<file path="src/rtl/uart_transmitter.sv">
// UART transmitter: start bit, BITS_N data bits LSB first, optional parity, one stop bit.
// All outputs are registered; a word waiting when the stop bit ends is taken without an idle gap.
module uart_transmitter #(
    parameter int unsigned CLKS_PER_BIT = 50_000_000 / 115_200,
    parameter int unsigned BITS_N       = 8,
    parameter int unsigned PARITY_TYPE  = 0
) (
    input  logic              clk,
    input  logic              rst,
    input  logic [BITS_N-1:0] data_tx,
    input  logic              valid,
    output logic              ready,
    output logic              uart_out,
    output logic              baud_trigger
);

    localparam int unsigned CNT_W = (CLKS_PER_BIT > 1) ? $clog2(CLKS_PER_BIT) : 1;
    localparam int unsigned IDX_W = (BITS_N > 1) ? $clog2(BITS_N) : 1;
    localparam bit          PAR_EN  = (PARITY_TYPE == 1) || (PARITY_TYPE == 2);
    localparam bit          PAR_ODD = (PARITY_TYPE == 1);
    localparam logic [CNT_W-1:0] CNT_LAST = CNT_W'(CLKS_PER_BIT - 1);
    localparam logic [IDX_W-1:0] IDX_LAST = IDX_W'(BITS_N - 1);

    typedef enum logic [2:0] {
        S_IDLE   = 3'd0,
        S_START  = 3'd1,
        S_DATA   = 3'd2,
        S_PARITY = 3'd3,
        S_STOP   = 3'd4
    } state_t;

    state_t             state, state_n;
    logic [CNT_W-1:0]   cnt, cnt_n;
    logic [IDX_W-1:0]   idx, idx_n;
    logic [BITS_N-1:0]  shreg, shreg_n;
    logic               par, par_n;
    logic               bit_end;
    logic               uart_out_d;
    logic               ready_d;
    logic               baud_trigger_d;

    assign bit_end = (cnt == CNT_LAST);

    // State, datapath and output registers
    always_ff @(posedge clk or negedge rst) begin
        if (!rst) begin
            state        <= S_IDLE;
            cnt          <= '0;
            idx          <= '0;
            shreg        <= '0;
            par          <= 1'b0;
            uart_out     <= 1'b1;
            ready        <= 1'b1;
            baud_trigger <= 1'b0;
        end else begin
            state        <= state_n;
            cnt          <= cnt_n;
            idx          <= idx_n;
            shreg        <= shreg_n;
            par          <= par_n;
            uart_out     <= uart_out_d;
            ready        <= ready_d;
            baud_trigger <= baud_trigger_d;
        end
    end

    // Next-state and datapath update
    always_comb begin
        state_n = state;
        cnt_n   = cnt;
        idx_n   = idx;
        shreg_n = shreg;
        par_n   = par;
        case (state)
            S_IDLE: begin
                if (valid) begin
                    state_n = S_START;
                    cnt_n   = '0;
                    idx_n   = '0;
                    shreg_n = data_tx;
                    par_n   = (^data_tx) ^ PAR_ODD;
                end
            end
            S_START: begin
                if (bit_end) begin
                    state_n = S_DATA;
                    cnt_n   = '0;
                    idx_n   = '0;
                end else begin
                    cnt_n = cnt + CNT_W'(1);
                end
            end
            S_DATA: begin
                if (bit_end) begin
                    cnt_n   = '0;
                    shreg_n = shreg >> 1;
                    if (idx == IDX_LAST) begin
                        state_n = PAR_EN ? S_PARITY : S_STOP;
                    end else begin
                        idx_n = idx + IDX_W'(1);
                    end
                end else begin
                    cnt_n = cnt + CNT_W'(1);
                end
            end
            S_PARITY: begin
                if (bit_end) begin
                    state_n = S_STOP;
                    cnt_n   = '0;
                end else begin
                    cnt_n = cnt + CNT_W'(1);
                end
            end
            S_STOP: begin
                if (bit_end) begin
                    cnt_n = '0;
                    // Chain straight into the next start bit so frames abut exactly
                    if (valid) begin
                        state_n = S_START;
                        idx_n   = '0;
                        shreg_n = data_tx;
                        par_n   = (^data_tx) ^ PAR_ODD;
                    end else begin
                        state_n = S_IDLE;
                    end
                end else begin
                    cnt_n = cnt + CNT_W'(1);
                end
            end
            default: begin
                state_n = S_IDLE;
                cnt_n   = '0;
                idx_n   = '0;
            end
        endcase
    end

    // Output values for the next cycle, derived from the next state
    always_comb begin
        uart_out_d     = 1'b1;
        ready_d        = 1'b0;
        baud_trigger_d = 1'b0;
        case (state_n)
            S_IDLE:   ready_d    = 1'b1;
            S_START:  uart_out_d = 1'b0;
            S_DATA:   uart_out_d = shreg_n[0];
            S_PARITY: uart_out_d = par_n;
            default:  uart_out_d = 1'b1;
        endcase
        if (state_n != S_IDLE && cnt_n == CNT_LAST) begin
            baud_trigger_d = 1'b1;
        end
    end

endmodule

</file>
<file path="config.mk">
export PLATFORM = asap7
export DESIGN_NAME = uart_transmitter
export DESIGN_NICKNAME = d
export VERILOG_FILES = /design/src/rtl/uart_transmitter.sv
export SDC_FILE = /design/constraint.sdc
export NUM_CORES = 1
export LEC_CHECK = 0
export ABC_AREA = 0
export BUFFER_PORTS_ARGS = -buffer_cell BUFx2_ASAP7_75t_R
export CORE_MARGIN = 1
export CORE_UTILIZATION = 50
export CORNER = WC
export CTS_CLUSTER_DIAMETER = 15
export DETAILED_ROUTE_END_ITERATION = 12
export PLACE_DENSITY = 0.73
export REMOVE_ABC_BUFFERS = 1
export SETUP_SLACK_MARGIN = 20.0
export SLEW_MARGIN = 20
export SYNTH_ARGS = -nofsm -noshare
export SYNTH_HDL_FRONTEND = slang
export SYNTH_SLANG_ARGS = --single-unit
</file>
<file path="constraint.sdc">
# times in ps, capacitances in fF
create_clock -name clk -period 470 [get_ports clk]
set_input_delay 94 -clock clk [delete_from_list [all_inputs] [get_ports clk]]
set_output_delay 94 -clock clk [all_outputs]
set_load 5 [all_outputs]
</file>
==> metrics.md <==
| Metric | Value |
|---|---|
| Run status | finished clean |
| H-tree depth | 1 |
| Synth unique cells | 34 |
| Nets@finish | 247 |
| Clock skew | 8.18 ps |
| First DRT Iteration DRCs | 45 |
| Port Buf Inserts | 13 |
| Worst path slowest cell | DFFASRHQNx1 |
| CP Buf/Inv Count | 0 |
| Slowest Stage Delay on Critical Path | 119 ps |
| Clk slew on worst S/H paths | 67 ps |
| Tcrit/Tclk final | 0.937 |
| Antenna Violating Nets Remaining | 0 |
| Crit-path max FO | 4 |
| Commonest non-fill, non-tap cell in the layout | BUFx2 |
| Antenna cells | 0 |
| CP arrival | 498 ps |
| CTS buffer count | 3 |
| Vias in the first global route | 1568 |
| Row Count | 26 |
| Seq pwr share | 0.417 |
| Post-route minimum period | 441 ps |
| Worst setup SP type | register |
| Routed wire length | 429 microns |
| Worst VDD drop | 1900 uV |
| Flops & latches, synth | 27 |
| Endpoints failing setup | 0 |
| M3 Track Usage GR | 0.130 |
| Via density | 6.33 |
| Pwr Density | just over 5000 nW/um^2 |
| Ports | 14 |
| Global-route wire length before repair | 734 microns |
| Sink Count | 27 |
| Core area | 50.0 sq um |
| Internal Pwr Total | approximately 0.000098 W |
| Comb power frac | 0.441 |
| Switching fraction of total power | 0.369 |
| Routing usage on M2 | 0.157 |
| Lkg Pwr | 307 nW |
| HP Class | in2async |
| TritonRoute pass-1 iters | 3 |
| CP cell instances | OR4x1 > OR4x1 > OR2x4 > XOR2x2 > AND5x2 |
| Final HPWL DP | 333 microns |
| Synthesized area | 25.9 sq um |
| Via count | between 1500 and 2000 |
| Root buf cell | BUFx2 |
| Gr usage total | 0.0648 |
| Die width | 9.20 microns |
| Largest net degree at the start of global routing | 28 |
| Synth Instances | about 180 |
| Cell mode on critical path | OR4x1 |
| Max-cap violations | 0 |
| Setup Crit Path Kind | reg2reg |
| Drt wl/cell | 1.49 microns |
| CTS tree | done |
| Setup_tns | 0 ps |
| Die area | 84.7 sq um |
| Grt M4 use | 0.0119 |
| Worst skew pair latency | 76 ps |
| FMAX | between 2000 and 2500 MHz |
| Slew @ Worst Pin | 184 ps |
| Die height | 9.20 microns |
| Hold_buf cts | 0 |
| Initial Util | 0.518 |
| Placed cell count | 277 |
| CP top delay family | simple AND/OR/NAND/NOR gates |
| GPL Wtd Cong | about 0.55 |
| Net switching power | 0.0000574 W |
| Clock Power Share | 0.143 |
| Share of layout cells above drive strength 1 | 0.332 |
| YS warnings | 1 |
| GR peak layer | M2 |
| Worst Setup End Kind | register |
| Seq/Total Area, Yosys | 0.395 |
| Final Hold Vio Count | 0 |
| Final Slew Violations | 0 |
| Clock Path Buffers | 2 |
| Fillers | 273 |
| Area grow syn2layout | 16.1% |
| Finished Layout Cells | 287 |
| DRC violations left | 0 |
| RSZ-0062 raised after global routing | false |
| CP required | 527 ps |
| Relative slew slack | 0.424 |
| Mean Syn Cell Area | ~0.14 sq um |
| Most frequent cells in the layout | BUFx2 (37), DFFASRHQNx1 (27), TIEHIx1 (27) |
| Grt total ovfl | 0 |
==> per-stage QoR <==
| step | area (sq um) | worst slack (ps) | hold WS, ps | util | power (W) |
|---|---|---|---|---|---|
| final | 30.1 | 29.5 | 37.8 | 0.602 | 0.000156 |
| after global routing | 30.1 | 20.3 | 39.1 | 0.602 | 0.000162 |
| after CTS | 29.6 | 21.2 | 39.2 | 0.592 | 0.000155 |
| after detailed placement | 29.3 | 17.8 | 103 | 0.585 | 0.000133 |
| after global placement | 29.3 | 24.6 | 103 | 0.585 | 0.000132 |
| after floorplan | 25.6 | -20.2 | 51.2 | - | 0.000116 |
==> worst register-to-register path: stages, from the launching register on <==
cell         delay, ps
DFFASRHQNx1        119
OR4x1               67
OR4x1               70
OR2x4               57
XOR2x2              52
AND5x2              58
==> path summary, 6_finish.rpt <==
kind | startpoint | endpoint | slack [ps] | cells after the start
min reg2reg | shreg[1]$_DFFE_PN0P_ | shreg[1]$_DFFE_PN0P_ | 102 | 2
min | rst | baud_trigger$_DFF_PN0_ | 38 | 1
max in group asynchronous | rst | ready$_DFF_PN1_ | 340 | 1
max reg2reg | cnt[0]$_DFF_PN0_ | baud_trigger$_DFF_PN0_ | 29 | 5
min in group clk | data_tx[6] | shreg[6]$_DFFE_PN0P_ | 49 | 2
max | cnt[0]$_DFF_PN0_ | baud_trigger$_DFF_PN0_ | 29 | 5
==> cell type report <==
class | instances | area (sq um) | area share
multi-input cells | 116 | 13.1 | 0.435
tie cells | 27 | 1.18 | 0.0392
repair buffers | 35 | 2.64 | 0.0877
well taps | 52 | 1.52 | 0.0504
flip-flops and latches | 27 | 10.2 | 0.340
inverters | 26 | 1.14 | 0.0378
clock buffers | 4 | 0.292 | 0.00969
==> registers in the layout, summed over array words and instances, names as in the netlist <==
| name | cells |
|---|---|
| cnt | 9 |
| shreg | 8 |
| idx | 3 |
| state | 3 |
| baud_trigger | 1 |
| par | 1 |
| ready | 1 |
| uart_out | 1 |
==> per-layer routing <==
metal  vias up  wire (microns)
M1         713               -
M2        1014             181
M3          81             206
M4           8              34
M5           0               7
M6           0               0
M7           -               0
==> cells in the mapped netlist <==
cell         count  area, sq um
OR5x1            1        0.117
AOI211x1         1        0.175
AND4x1           4        0.408
AO221x1          3        0.437
BUFx4f           1        0.117
AOI21x1          4        0.467
OR2x2            1       0.0875
OR2x4            2        0.233
AOI22x1          1        0.146
TIEHIx1          1       0.0437
AO32x1           7        0.816
AND3x1           7        0.612
INVx1           26         1.14
AND2x2           7        0.612
AND5x1           3        0.350
AND5x2           2        0.583
NAND3x1          1        0.160
NOR3x1           1        0.160
BUFx3            1       0.0875
XNOR2x2          9         1.44
NAND2x1          7        0.612
NAND2x2          1        0.146
NOR2x1           6        0.525
OR4x1            3        0.306
AO222x2          2        0.350
OR3x1            4        0.350
OA21x2          10         1.02
OAI21x1          9         1.05
DFFASRHQNx1     27         10.2
BUFx6f           5        0.729
BUFx2            7        0.510
AO21x1          17         1.49
XOR2x2           2        0.321
AO21x2           1        0.102
==> power by group through the flow <==
| stage | Combinational [W] | Sequential [W] | Clock (W) |
|---|---|---|---|
| 6_report | 0.0000686 | 0.0000648 | 0.0000222 |
| 5_1_grt | 0.0000728 | 0.0000658 | 0.0000238 |
| 4_1_cts | 0.0000675 | 0.0000651 | 0.0000226 |
| 3_5_place_dp | 0.0000659 | 0.0000669 | 0 |
| 3_3_place_gp | 0.0000655 | 0.0000667 | 0 |
| 2_1_floorplan | 0.0000428 | 0.0000735 | 0 |
==> cell families after synthesis <==
| logic type | after synthesis | synth area share |
|---|---|---|
| compound gates | 55 | 0.233 |
| flops | 27 | 0.395 |
| xor+xnor | 11 | 0.0680 |
| buf+inv | 40 | 0.0995 |
| simple gates | 50 | 0.203 |
| other cells | 1 | 0.00169 |
==> repair_timing <==
item	CTS	global route
resized for setup	0	2
pin swaps	0	0
endpoints found under the setup margin	5	6
setup buffers	1	5
No activity file was read; power rests on OpenSTA's default activity.
